===== config.mk =====
export PLATFORM = ihp-sg13g2
export DESIGN_NAME = noise_channel_flat
export DESIGN_NICKNAME = d
export VERILOG_FILES = /design/src/rtl/noise_pkg.sv /design/src/rtl/noise_if.sv /design/src/rtl/noise_envelope_unit.sv /design/src/rtl/noise_channel.sv /design/src/flat_wrapper.sv
export SDC_FILE = /design/constraint.sdc
export NUM_CORES = 1
export LEC_CHECK = 0
export BUFFER_PORTS_ARGS = -buffer_cell sg13g2_buf_2
export CORE_MARGIN = 20
export CORE_UTILIZATION = 25
export DETAILED_ROUTE_END_ITERATION = 10
export GPL_TIMING_DRIVEN = 0
export PLACE_DENSITY = 0.47
export SKIP_LAST_GASP = 1
export SYNTH_ARGS = -nofsm -noshare
export SYNTH_HDL_FRONTEND = slang
export SYNTH_HIERARCHICAL = 1
export SYNTH_SLANG_ARGS = --single-unit

===== constraint.sdc =====
create_clock -name clk -period 1.5 [get_ports clk]
set_input_delay 0.225 -clock clk [delete_from_list [all_inputs] [get_ports clk]]
set_output_delay 0.225 -clock clk [all_outputs]
set_load 0.005 [all_outputs]

===== src/rtl/noise_pkg.sv =====
// Shared constants, lookup tables and register layouts for the APU noise voice.
package noise_pkg;

  localparam int unsigned REG_W         = 8;
  localparam int unsigned LEN_W         = 8;
  localparam int unsigned TAP_LONG      = 1;
  localparam int unsigned TAP_SHORT_DEF = 6;
  localparam int unsigned LFSR_W_DEF    = 15;

  localparam logic [7:0] LENGTH_TABLE [32] = '{
    8'h0A, 8'hFE, 8'h14, 8'h02, 8'h28, 8'h04, 8'h50, 8'h06,
    8'hA0, 8'h08, 8'h3C, 8'h0A, 8'h0E, 8'h0C, 8'h1A, 8'h0E,
    8'h0C, 8'h10, 8'h18, 8'h12, 8'h30, 8'h14, 8'h60, 8'h16,
    8'hC0, 8'h18, 8'h48, 8'h1A, 8'h10, 8'h1C, 8'h20, 8'h1E
  };

  localparam logic [11:0] PERIOD_TABLE [16] = '{
    12'h004, 12'h008, 12'h010, 12'h020, 12'h040, 12'h060, 12'h080, 12'h0A0,
    12'h0CA, 12'h0FE, 12'h17C, 12'h1FC, 12'h2FA, 12'h3F8, 12'h7F2, 12'hFE4
  };

  typedef struct packed {
    logic [1:0] rsvd;
    logic       halt_loop;
    logic       const_vol;
    logic [3:0] vol_period;
  } reg_400c_t;

  typedef struct packed {
    logic       mode;
    logic [2:0] rsvd;
    logic [3:0] period_sel;
  } reg_400e_t;

endpackage


===== src/rtl/noise_if.sv =====
// Register/strobe bus between the register-file crossing, the noise voice and the mixer.
interface noise_if
  import noise_pkg::*;
#(
  parameter int unsigned VOL_WIDTH = 4
);
  logic                 enable_240hz;
  logic                 enable_120hz;
  logic                 channel_enable;
  logic [REG_W-1:0]     reg_400C;
  logic [REG_W-1:0]     reg_400E;
  logic [REG_W-1:0]     reg_400F;
  logic                 reg_change;
  logic                 length_active;
  logic [VOL_WIDTH-1:0] noise_out;

  modport master (
    output enable_240hz, enable_120hz, channel_enable,
    output reg_400C, reg_400E, reg_400F, reg_change,
    input  length_active, noise_out
  );

  modport slave (
    input  enable_240hz, enable_120hz, channel_enable,
    input  reg_400C, reg_400E, reg_400F, reg_change,
    output length_active, noise_out
  );
endinterface


===== src/rtl/noise_envelope_unit.sv =====
// Decaying/looping volume envelope clocked by the quarter-frame strobe.
module envelope_unit
  import noise_pkg::*;
#(
  parameter int unsigned VOL_WIDTH = 4
) (
  input  logic                 clk,
  input  logic                 rst,
  input  logic                 start_set,
  input  logic                 quarter,
  input  logic [VOL_WIDTH-1:0] period,
  input  logic                 loop,
  input  logic                 const_vol,
  output logic [VOL_WIDTH-1:0] volume_c
);

  logic                 start_q, start_d;
  logic [VOL_WIDTH-1:0] div_q, div_d;
  logic [VOL_WIDTH-1:0] decay_q, decay_d;

  always_ff @(posedge clk or posedge rst) begin
    if (rst) begin
      start_q <= 1'b0;
      div_q   <= '0;
      decay_q <= '0;
    end else begin
      start_q <= start_d;
      div_q   <= div_d;
      decay_q <= decay_d;
    end
  end

  // A write arriving with a strobe only arms start; the next strobe consumes it.
  always_comb begin
    start_d = start_q;
    div_d   = div_q;
    decay_d = decay_q;
    if (start_set) begin
      start_d = 1'b1;
    end else if (quarter) begin
      if (start_q) begin
        start_d = 1'b0;
        decay_d = '1;
        div_d   = period;
      end else if (div_q == '0) begin
        div_d = period;
        if (decay_q != '0) begin
          decay_d = decay_q - VOL_WIDTH'(1);
        end else if (loop) begin
          decay_d = '1;
        end
      end else begin
        div_d = div_q - VOL_WIDTH'(1);
      end
    end
  end

  assign volume_c = const_vol ? period : decay_q;

endmodule


===== src/rtl/noise_channel.sv =====
// APU noise voice: prescaled timer stepping an LFSR, length counter, envelope, registered sample.
module noise_channel
  import noise_pkg::*;
#(
  parameter int unsigned LFSR_WIDTH  = LFSR_W_DEF,
  parameter int unsigned TAP_SHORT   = TAP_SHORT_DEF,
  parameter int unsigned TIMER_WIDTH = 12,
  parameter int unsigned VOL_WIDTH   = 4,
  parameter int unsigned CLK_DIV     = 1
) (
  input  logic    clk,
  input  logic    rst,
  noise_if.slave  bus
);

  reg_400c_t cfg_c;
  reg_400e_t cfg_e;
  logic      unused_bits;

  assign cfg_c       = reg_400c_t'(bus.reg_400C);
  assign cfg_e       = reg_400e_t'(bus.reg_400E);
  assign unused_bits = ^{cfg_c.rsvd, cfg_e.rsvd, bus.reg_400F[2:0]};

  // Write detect: reg_change toggles in a foreign domain, so synchronise then edge-detect.
  logic [1:0] sync_q;
  logic       reload_q;

  always_ff @(posedge clk or posedge rst) begin
    if (rst) begin
      sync_q   <= '0;
      reload_q <= 1'b0;
    end else begin
      sync_q   <= {sync_q[0], bus.reg_change};
      reload_q <= sync_q[0] ^ sync_q[1];
    end
  end

  logic tick;

  if (CLK_DIV <= 1) begin : g_nodiv
    assign tick = 1'b1;
  end else begin : g_div
    localparam int unsigned DIV_W = $clog2(CLK_DIV);
    logic [DIV_W-1:0] div_q;

    always_ff @(posedge clk or posedge rst) begin
      if (rst) begin
        div_q <= '0;
      end else if (div_q == '0) begin
        div_q <= DIV_W'(CLK_DIV - 1);
      end else begin
        div_q <= div_q - DIV_W'(1);
      end
    end

    assign tick = (div_q == '0);
  end

  // New periods are only picked up at reload, so a running count is never cut short.
  logic [TIMER_WIDTH-1:0] timer_q;
  logic                   step;

  assign step = tick && (timer_q == '0);

  always_ff @(posedge clk or posedge rst) begin
    if (rst) begin
      timer_q <= '0;
    end else if (tick) begin
      if (timer_q == '0) begin
        timer_q <= TIMER_WIDTH'(PERIOD_TABLE[cfg_e.period_sel]);
      end else begin
        timer_q <= timer_q - TIMER_WIDTH'(1);
      end
    end
  end

  logic [LFSR_WIDTH-1:0] lfsr_q;
  logic                  fb;

  assign fb = lfsr_q[0] ^ (cfg_e.mode ? lfsr_q[TAP_SHORT] : lfsr_q[TAP_LONG]);

  always_ff @(posedge clk or posedge rst) begin
    if (rst) begin
      lfsr_q <= LFSR_WIDTH'(1);
    end else if (step) begin
      lfsr_q <= {fb, lfsr_q[LFSR_WIDTH-1:1]};
    end else if (lfsr_q == '0) begin
      lfsr_q <= LFSR_WIDTH'(1);
    end
  end

  // Disable beats reload, reload beats the half-frame decrement.
  logic [LEN_W-1:0] length_q;

  always_ff @(posedge clk or posedge rst) begin
    if (rst) begin
      length_q <= '0;
    end else if (!bus.channel_enable) begin
      length_q <= '0;
    end else if (reload_q) begin
      length_q <= LEN_W'(LENGTH_TABLE[bus.reg_400F[7:3]]);
    end else if (bus.enable_120hz && !cfg_c.halt_loop && (length_q != '0)) begin
      length_q <= length_q - LEN_W'(1);
    end
  end

  logic [VOL_WIDTH-1:0] volume_c;

  envelope_unit #(
    .VOL_WIDTH (VOL_WIDTH)
  ) u_env (
    .clk       (clk),
    .rst       (rst),
    .start_set (reload_q),
    .quarter   (bus.enable_240hz),
    .period    (VOL_WIDTH'(cfg_c.vol_period)),
    .loop      (cfg_c.halt_loop),
    .const_vol (cfg_c.const_vol),
    .volume_c  (volume_c)
  );

  logic [VOL_WIDTH-1:0] noise_q;

  always_ff @(posedge clk or posedge rst) begin
    if (rst) begin
      noise_q <= '0;
    end else if ((length_q == '0) || lfsr_q[0]) begin
      noise_q <= '0;
    end else begin
      noise_q <= volume_c;
    end
  end

  assign bus.noise_out     = noise_q;
  assign bus.length_active = (length_q != '0);

endmodule


===== src/flat_wrapper.sv =====
// flat-port wrapper written by rule: the top's interface ports become plain ports
module noise_channel_flat import noise_pkg::*;
#(
  parameter int unsigned LFSR_WIDTH  = LFSR_W_DEF,
  parameter int unsigned TAP_SHORT   = TAP_SHORT_DEF,
  parameter int unsigned TIMER_WIDTH = 12,
  parameter int unsigned VOL_WIDTH   = 4,
  parameter int unsigned CLK_DIV     = 1
)
  (clk, rst, bus_enable_240hz, bus_enable_120hz, bus_channel_enable, bus_reg_400C, bus_reg_400E, bus_reg_400F, bus_reg_change, bus_length_active, bus_noise_out);
  noise_if #(.VOL_WIDTH(VOL_WIDTH)) bus_i ();
  input  logic clk;
  input  logic rst;
  input wire logic [$bits(bus_i.enable_240hz)-1:0] bus_enable_240hz;
  input wire logic [$bits(bus_i.enable_120hz)-1:0] bus_enable_120hz;
  input wire logic [$bits(bus_i.channel_enable)-1:0] bus_channel_enable;
  input wire logic [$bits(bus_i.reg_400C)-1:0] bus_reg_400C;
  input wire logic [$bits(bus_i.reg_400E)-1:0] bus_reg_400E;
  input wire logic [$bits(bus_i.reg_400F)-1:0] bus_reg_400F;
  input wire logic [$bits(bus_i.reg_change)-1:0] bus_reg_change;
  output wire logic [$bits(bus_i.length_active)-1:0] bus_length_active;
  output wire logic [$bits(bus_i.noise_out)-1:0] bus_noise_out;
  assign bus_i.enable_240hz = bus_enable_240hz;
  assign bus_i.enable_120hz = bus_enable_120hz;
  assign bus_i.channel_enable = bus_channel_enable;
  assign bus_i.reg_400C = bus_reg_400C;
  assign bus_i.reg_400E = bus_reg_400E;
  assign bus_i.reg_400F = bus_reg_400F;
  assign bus_i.reg_change = bus_reg_change;
  assign bus_length_active = bus_i.length_active;
  assign bus_noise_out = bus_i.noise_out;
  noise_channel #(.LFSR_WIDTH(LFSR_WIDTH), .TAP_SHORT(TAP_SHORT), .TIMER_WIDTH(TIMER_WIDTH), .VOL_WIDTH(VOL_WIDTH), .CLK_DIV(CLK_DIV)) u_core (.clk(clk), .rst(rst), .bus(bus_i));
endmodule

===== ihp-sg13g2_excerpts/config.mk =====
# Some lines of ihp-sg13g2/config.mk
# The design's config.mk overrides what is set with ?=.
export DONT_USE_CELLS += \
sg13g2_lgcp_1 \
sg13g2_sighold \
sg13g2_slgcp_1 \
sg13g2_dfrbp_2
export MIN_ROUTING_LAYER    ?= Metal2
export MAX_ROUTING_LAYER    ?= Metal5

===== ihp-sg13g2_excerpts/tech.lef =====
# Some lines of ihp-sg13g2/lef/sg13g2_tech.lef
LAYER Metal1
  TYPE ROUTING ;
  DIRECTION HORIZONTAL ;
  PITCH 0.42 ;
  WIDTH 0.16 ;
END Metal1
LAYER Metal2
  TYPE ROUTING ;
  DIRECTION VERTICAL ;
  PITCH 0.48 ;
  WIDTH 0.20 ;
END Metal2
LAYER Metal3
  TYPE ROUTING ;
  DIRECTION HORIZONTAL ;
  PITCH 0.42 ;
  WIDTH 0.20 ;
END Metal3
LAYER Metal4
  TYPE ROUTING ;
  DIRECTION VERTICAL ;
  PITCH 0.48 ;
  WIDTH 0.20 ;
END Metal4
LAYER Metal5
  TYPE ROUTING ;
  DIRECTION HORIZONTAL ;
  PITCH 0.42 ;
  WIDTH 0.20 ;
END Metal5
# Some lines of ihp-sg13g2/lef/sg13g2_stdcell.lef
SITE CoreSite
  CLASS CORE ;
  SIZE 0.48 BY 3.78 ;
END CoreSite

===== ihp-sg13g2_excerpts/setRC.tcl =====
# Some lines of ihp-sg13g2/setRC.tcl
# Resistance in kohm and capacitance in pF, per um of wire. Final timing uses extracted values instead.
set_layer_rc -layer Metal2 -resistance 2.53519E-03 -capacitance 1.69121E-04
set_layer_rc -layer Metal3 -resistance 1.54329E-03 -capacitance 1.82832E-04
set_layer_rc -layer Metal4 -resistance 6.31424E-04 -capacitance 1.66454E-04
set_layer_rc -layer Metal5 -resistance 6.84051E-04 -capacitance 8.57431E-05
set_wire_rc -signal -resistance 2.07259E-03 -capacitance 1.73072E-04
set_wire_rc -clock -resistance 2.48603E-03 -capacitance 1.44812E-04

===== ihp-sg13g2_excerpts/cells.lib =====
/* An excerpt, not the whole library; the values are those that the flow read. Cells: for some kinds
   of gate, the type with the most total area after synthesis. It also covers part of the worst
   setup path after synthesis. Delay tables are given for some arcs of that path. Where several
   tables fit an arc's edges, the slowest sets its delay; tables that set no delay on this path are
   left out. Further tables are examples, with their first few index points only. Everything else is
   left out. */
/* ihp-sg13g2/lib/sg13g2_stdcell_typ_1p20V_25C.lib */
library (sg13g2_stdcell_typ_1p20V_25C) {
  delay_model : table_lookup;
  capacitive_load_unit (1,pf);
  leakage_power_unit : "1pW";
  time_unit : "1ns";
  voltage_unit : "1V";
  nom_temperature : 25;
  nom_voltage : 1.2;
  operating_conditions (sg13g2_stdcell_typ_1p20V_25C) {
    process : 1;
    temperature : 25;
    voltage : 1.2;
  }
  lu_table_template (TIMING_DELAY_7x7ds1) {
    variable_1 : input_net_transition;
    variable_2 : total_output_net_capacitance;
  }
  power_lut_template (passive_POWER_7x1ds1) {
    variable_1 : input_transition_time;
  }
  cell (sg13g2_dfrbpq_1) {
    area : 48.9888;
    cell_leakage_power : 510.516;
    pin (Q) {
      direction : "output";
      function : "IQ";
      timing () {
        related_pin : "CLK";
        timing_sense : non_unate;
        timing_type : rising_edge;
        cell_fall (TIMING_DELAY_7x7ds1) {
          index_1 ("0.0186, 0.0966, 0.174, 0.3294, 0.6408, 1.263, 2.5074");
          index_2 ("0.001, 0.0234, 0.039, 0.0648, 0.108, 0.18, 0.3");
          values ( \
            "0.154285, 0.209118, 0.243731, 0.300859, 0.396453, 0.555453, 0.820278", \
            "0.191894, 0.246853, 0.281603, 0.338701, 0.434144, 0.593605, 0.857955", \
            "0.217177, 0.272107, 0.306819, 0.363899, 0.459339, 0.618299, 0.883161", \
            "0.253708, 0.308658, 0.343414, 0.400468, 0.495945, 0.654813, 0.919667", \
            "0.304544, 0.359502, 0.394272, 0.451322, 0.546755, 0.705678, 0.97054", \
            "0.373717, 0.428682, 0.463415, 0.520528, 0.615938, 0.774976, 1.03977", \
            "0.460282, 0.51517, 0.549932, 0.607023, 0.702482, 0.861511, 1.12629" \
          );
        }
      }
    }
    pin (CLK) {
      direction : "input";
      capacitance : 0.00276968;
      rise_capacitance : 0.00296935;
      fall_capacitance : 0.00253673;
      internal_power () {
        rise_power (passive_POWER_7x1ds1) {
          index_1 ("0.0186, 0.0966");
          values ( \
            "0.0110468, 0.0106605" \
          );
        }
      }
    }
    pin (D) {
      direction : "input";
      capacitance : 0.00141962;
      rise_capacitance : 0.00140953;
      fall_capacitance : 0.00142972;
    }
    pin (RESET_B) {
      direction : "input";
      capacitance : 0.00508666;
      rise_capacitance : 0.00509659;
      fall_capacitance : 0.00507838;
    }
    ff (IQ,IQN) {
      clear : "RESET_B'";
      clocked_on : "CLK";
      next_state : "D";
    }
  }
  cell (sg13g2_mux2_1) {
    area : 18.144;
    cell_leakage_power : 246.339;
    pin (X) {
      direction : "output";
      function : "(!S*A0)+(S*A1)";
      timing () {
        related_pin : "S";
        timing_sense : negative_unate;
        timing_type : combinational;
        when : "(A0 * !A1)";
        cell_fall (TIMING_DELAY_7x7ds1) {
          index_1 ("0.0186, 0.0966, 0.174, 0.3294, 0.6408, 1.263, 2.5074");
          index_2 ("0.001, 0.0234, 0.039, 0.0648, 0.108, 0.18, 0.3");
          values ( \
            "0.138607, 0.204684, 0.240811, 0.299048, 0.395457, 0.555442, 0.821987", \
            "0.171992, 0.237997, 0.274246, 0.332492, 0.428918, 0.58914, 0.855724", \
            "0.193266, 0.259153, 0.295551, 0.353757, 0.450214, 0.610351, 0.876965", \
            "0.223782, 0.289763, 0.326061, 0.384371, 0.480781, 0.640974, 0.90745", \
            "0.268417, 0.334422, 0.370815, 0.429111, 0.525507, 0.685743, 0.952196", \
            "0.330238, 0.396961, 0.433315, 0.491585, 0.588106, 0.748273, 1.01484", \
            "0.412935, 0.481315, 0.517845, 0.576458, 0.672935, 0.833431, 1.0999" \
          );
        }
      }
    }
    pin (A0) {
      direction : "input";
      capacitance : 0.00278055;
      rise_capacitance : 0.00282301;
      fall_capacitance : 0.00273808;
    }
    pin (A1) {
      direction : "input";
      capacitance : 0.00288461;
      rise_capacitance : 0.0029269;
      fall_capacitance : 0.00284232;
    }
    pin (S) {
      direction : "input";
      capacitance : 0.00505031;
      rise_capacitance : 0.00509659;
      fall_capacitance : 0.00500403;
    }
  }
  cell (sg13g2_nor3_1) {
    area : 9.072;
    cell_leakage_power : 95.0841;
    pin (Y) {
      direction : "output";
      function : "!(A+B+C)";
    }
    pin (A) {
      direction : "input";
      capacitance : 0.00301098;
      rise_capacitance : 0.00297013;
      fall_capacitance : 0.00305182;
    }
    pin (B) {
      direction : "input";
      capacitance : 0.00302226;
      rise_capacitance : 0.00301265;
      fall_capacitance : 0.00303188;
    }
    pin (C) {
      direction : "input";
      capacitance : 0.00289876;
      rise_capacitance : 0.00297618;
      fall_capacitance : 0.00282134;
    }
  }
  cell (sg13g2_o21ai_1) {
    area : 9.072;
    cell_leakage_power : 126.64;
    pin (Y) {
      direction : "output";
      function : "!((A1+A2)*B1)";
    }
    pin (A1) {
      direction : "input";
      capacitance : 0.00337155;
      rise_capacitance : 0.00346418;
      fall_capacitance : 0.00327892;
    }
    pin (A2) {
      direction : "input";
      capacitance : 0.0033406;
      rise_capacitance : 0.00352754;
      fall_capacitance : 0.00315366;
    }
    pin (B1) {
      direction : "input";
      capacitance : 0.00320963;
      rise_capacitance : 0.00329962;
      fall_capacitance : 0.00311964;
    }
  }
}

Use of the excerpt's cells after synthesis
Instances and area: dfrbpq_1 (count 51, total area 2498.4 um^2); o21ai_1 (count 42, total area 381.0 um^2); mux2_1 (count 20, total area 362.9 um^2); nor3_1 (count 24, total area 217.7 um^2); other types (25) (count 174, total area 1600.1 um^2); total (count 311, total area 5060.2 um^2).

Cell delays on the worst setup path before layout
No wires, ideal clock.

Path type: register to register. Launch clock arrival: 0.0000 ns.

Arc by arc: dfrbpq_1 (timing arc CLK -> Q, transitions rise -> fall, input slew 0.0000 ns, fanout 5, output load 0.0176 pF, arc delay 0.1861 ns, output arrival 0.1861 ns); or4_1 (timing arc A -> X, transitions fall -> fall, input slew 0.0622 ns, fanout 5, output load 0.0162 pF, arc delay 0.2598 ns, output arrival 0.4459 ns); nand2b_2 (timing arc A_N -> Y, transitions fall -> fall, input slew 0.0841 ns, fanout 6, output load 0.0192 pF, arc delay 0.1576 ns, output arrival 0.6035 ns); nor3_1 (timing arc C -> Y, transitions fall -> rise, input slew 0.0902 ns, fanout 3, output load 0.0079 pF, arc delay 0.1408 ns, output arrival 0.7443 ns); nor2b_1 (timing arc B_N -> Y, transitions rise -> rise, input slew 0.1443 ns, fanout 1, output load 0.0051 pF, arc delay 0.1428 ns, output arrival 0.8871 ns); mux2_1 (timing arc S -> X, transitions rise -> fall, input slew 0.0686 ns, fanout 1, output load 0.0014 pF, arc delay 0.1613 ns, output arrival 1.0483 ns).

Data arrival time: 1.0483 ns. Required time: 1.3781 ns. Path slack: 0.3297 ns.

==> summary.txt <==
Run status
  • Status: finished, final reports clean

Setup path
  • Crit path max-delay cell type: or4_1
  • Buffers & Inverters on Critical Path: 3
  • Delay-heaviest family, CP: simple AND/OR/NAND/NOR gates
  • Worst r2r src: u_core/timer_q[0]$_DFF_PP0_
  • R2r setup slk: 120 ps
  • Worst path max stage delay: 290 ps
  • Startpoint Class: flop
  • CP required: 1560 ps
  • Worst r2r dst: u_core/lfsr_q[5]$_DFFE_PP0P_
  • Setup CP Type: reg2reg
  • Crit path cell chain: or4_1 -> nand2b_2 -> nand2b_1 -> buf_4 -> buf_8 -> buf_1 -> mux2_1
  • Reg2reg path depth: 7
  • Crit path max fanout: 8
  • CP arrival: 1430 ps
  • CP Capture Type: flop

Drt
  • Remaining antenna violation count after routing: 0
  • Wire length per cell: between 20 and 25 um
  • Initial DRC count: 132
  • Metal3 WL: 3960 um
  • DR vias/cell: approximately 6.3
  • WL Metal4: roughly 210 um
  • DRT Pass-1 Iters: 4
  • Vias: 2330
  • Metal2 Routed Length: between 4000 and 5000 um
  • Final wirelength: 8780 um
  • # DRC: 0

Clock network
  • Clock slew at reported path FFs: around 30 ps
  • Htree depth: 3
  • Clock root buffer: buf_8
  • Hold Buf Count CTS: 0
  • CTS buffer count: 9
  • CTS tree: done
  • Clock sink total: 51
  • Post-CTS Setup Bufs: 0
  • # resized after CTS: 0
  • Clock latency on the worst-skew pair: 170 ps
  • Clock buffer depth: 2

Timing
  • Max-fanout violation count: 0
  • Clock Skew: 5.11 ps
  • Slew Limit Fails: 0
  • Final setup fails: 0
  • Fin crit share: 91.8%
  • Final min period: 1380 ps
  • Max Clock Freq: 726 MHz
  • Worst Max-Slew Pin Slew: 347 ps
  • Slew margin rel.: 86.2%
  • Final number of hold-violating endpoints: 0
  • WHS: 137 ps
  • RSZ-0062 raised after global routing: false

Min path
  • Hold path endpoint: u_core/sync_q[0]$_DFF_PP0_
  • Worst hold path depth: 1
  • Hold WC Path Type: in2reg
  • Worst hold start: bus_reg_change

Floorplan
  • Die height: between 150 and 200 um
  • Starting Density: 26.2%
  • Well Taps: 0
  • DIE WIDTH: 182 um
  • Die Area: between 30000 and 40000 um^2
  • Core region area: a little under 20000 um^2
  • IO Count: 35
  • Row Count: 36

Global route
  • Busiest metal layer after global routing: Metal2
  • GRT Metal3 Usage: 6.00%
  • Total track usage: between 3 and 4%
  • Wire length of the first global-routing pass: 14800 um
  • Initial antenna violation count: 0
  • Pin count of the biggest net entering global routing: 9
  • Grt ovf: 0
  • Vias in the first global route: 2427
  • Metal4 Usage GRT: 0%
  • Metal2 Resource Use GR: 9.67%

Yosys
  • Mapped Area: ~5000 um^2
  • Number of synthesized register bits: 51
  • Synth warn: 5
  • Distinct cells, synth: 29
  • Synth Net Count: 341
  • Register area share after synthesis: 49.4%
  • Synth Instances: 311
  • Mean Syn Cell Area: 16.3 um^2

Power
  • PwrDens: between 500 and 600 nW/um^2
  • Lkg Pwr: roughly 0.9 uW
  • Worst vdd ir: 2470 uV

Final layout
  • Antenna Cells: 0
  • Fraction of layout cells with a size suffix above 1: 10.4%
  • Area Growth Syn to Fin: 11.5%
  • Nets: 394
  • Fill cell count: 1309
  • Layout Cells excl Fill: 367

Place
  • RePlAce Congestion: slightly below 0.5
  • I/O Buffers: 22
  • Post-DP HPWL: between 6000 and 7000 um
  • Cells after DPL: roughly 350

Run
  • Max-Cap Viols: 0
per-stage QoR:
step / setup slack, ps / total power [uW] / area [um^2] / utilization, % / setup TNS, ps
floorplan: 330 / 2380 / 5060 / - / 0
global placement: -68.1 / 2490 / 5260 / 27.2 / -2440
detailed placement: 58.4 / 2510 / 5400 / 27.9 / 0
CTS: 42.3 / 3320 / 5640 / 29.2 / 0
global route: 30.6 / 3430 / 5640 / 29.2 / 0
finish: 123 / 3280 / 5640 / 29.2 / 0
where the power goes:
part | internal, uW | switching [uW]
Combinational | 164 | 198
Clock | 452 | 340
Sequential | 2020 | 107
logic make-up after synthesis:
kind of cell	count (synthesis)	synth area share, %
XOR/XNOR	8	2.29
AND/OR/NAND/NOR	122	21.5
AO/OA/AOI/OAI	79	15.4
flip-flops	51	49.4
multiplexers	20	7.17
buffers and inverters	31	4.27
cell usage in the layout, fill, tap and decap left out, drive strengths merged:
cell type and count:
nor3 24, and3 1, inv 24, or2 4, a21oi 20, dfrbpq 51, nand2 24, buf 63
nor2b 10, nand3 8, or4 2, xnor2 4, a221oi 5, o21ai 42, mux2 20, a22oi 5
nand4 2, nand2b 9, nor2 20, and2 7, nor4 11, xor2 4, a21o 7
how the worst max path moves through the flow:
stage                                 from  slack [ps]  cells past startpoint                           end
2_1_floorplan  u_core/timer_q[0]$_DFF_PP0_         330                      5  u_core/timer_q[11]$_DFF_PP0_
3_3_place_gp                           rst         -70                      2   u_core/timer_q[5]$_DFF_PP0_
3_5_place_dp   u_core/timer_q[0]$_DFF_PP0_          60                      7  u_core/lfsr_q[5]$_DFFE_PP0P_
4_1_cts        u_core/timer_q[0]$_DFF_PP0_          40                      7  u_core/lfsr_q[5]$_DFFE_PP0P_
5_1_grt        u_core/timer_q[0]$_DFF_PP0_          30                      6  u_core/timer_q[11]$_DFF_PP0_
6_report       u_core/timer_q[0]$_DFF_PP0_         120                      7  u_core/lfsr_q[5]$_DFFE_PP0P_
worst reg2reg max path: stages (launching register included):
cell and delay, ps:
dfrbpq_1 220, or4_1 290, nand2b_2 140, nand2b_1 90, buf_4 120, buf_8 90, buf_1 150, mux2_1 160
synthesized netlist by cell type, drive strengths merged:
library cell | instances | area share, %
buf | 12 | 2.2
nor4 | 11 | 2.6
nand3 | 8 | 1.4
nor3 | 24 | 4.3
nand2 | 24 | 3.4
xor2 | 4 | 1.1
xnor2 | 4 | 1.1
o21ai | 42 | 7.5
a21o | 7 | 1.8
a21oi | 20 | 3.6
inv | 19 | 2.0
a22oi | 5 | 1.1
dfrbpq | 51 | 49
or2 | 4 | 0.72
nor2 | 20 | 2.9
and2 | 7 | 1.3
nor2b | 10 | 1.9
nand2b | 9 | 1.7
a221oi | 5 | 1.4
nand4 | 2 | 0.43
or4 | 2 | 0.57
and3 | 1 | 0.25
mux2 | 20 | 7.2
sequential cells by signal, indices dropped and copies added (netlist names):
| name | flops |
|---|---|
| u_core/length_q | 8 |
| u_core/u_env/decay_q | 4 |
| u_core/sync_q | 2 |
| u_core/u_env/start_q | 1 |
| u_core/bus.noise_out | 4 |
| u_core/u_env/div_q | 4 |
| u_core/reload_q | 1 |
| u_core/lfsr_q | 15 |
| u_core/timer_q | 12 |
per-layer routing:
| metal | part of all wire, % | vias to the layer above |
|---|---|---|
| Metal3 | 45 | 44 |
| Metal4 | 2.4 | 0 |
| Metal5 | 0 | - |
| Metal1 | - | 1243 |
| Metal2 | 53 | 1043 |
layout make-up:
| class | instances | area (um^2) | area share (%) |
|---|---|---|---|
| plain buffers | 12 | 112 | 1.99 |
| clock buffers | 9 | 212 | 3.76 |
| clock inverters | 5 | 27.2 | 0.482 |
| inverters | 19 | 103 | 1.83 |
| multi-input cells | 229 | 2350 | 41.6 |
| flip-flops and latches | 51 | 2500 | 44.3 |
| repair buffers | 42 | 345 | 6.11 |
No activity file was read; power rests on OpenSTA's default activity.
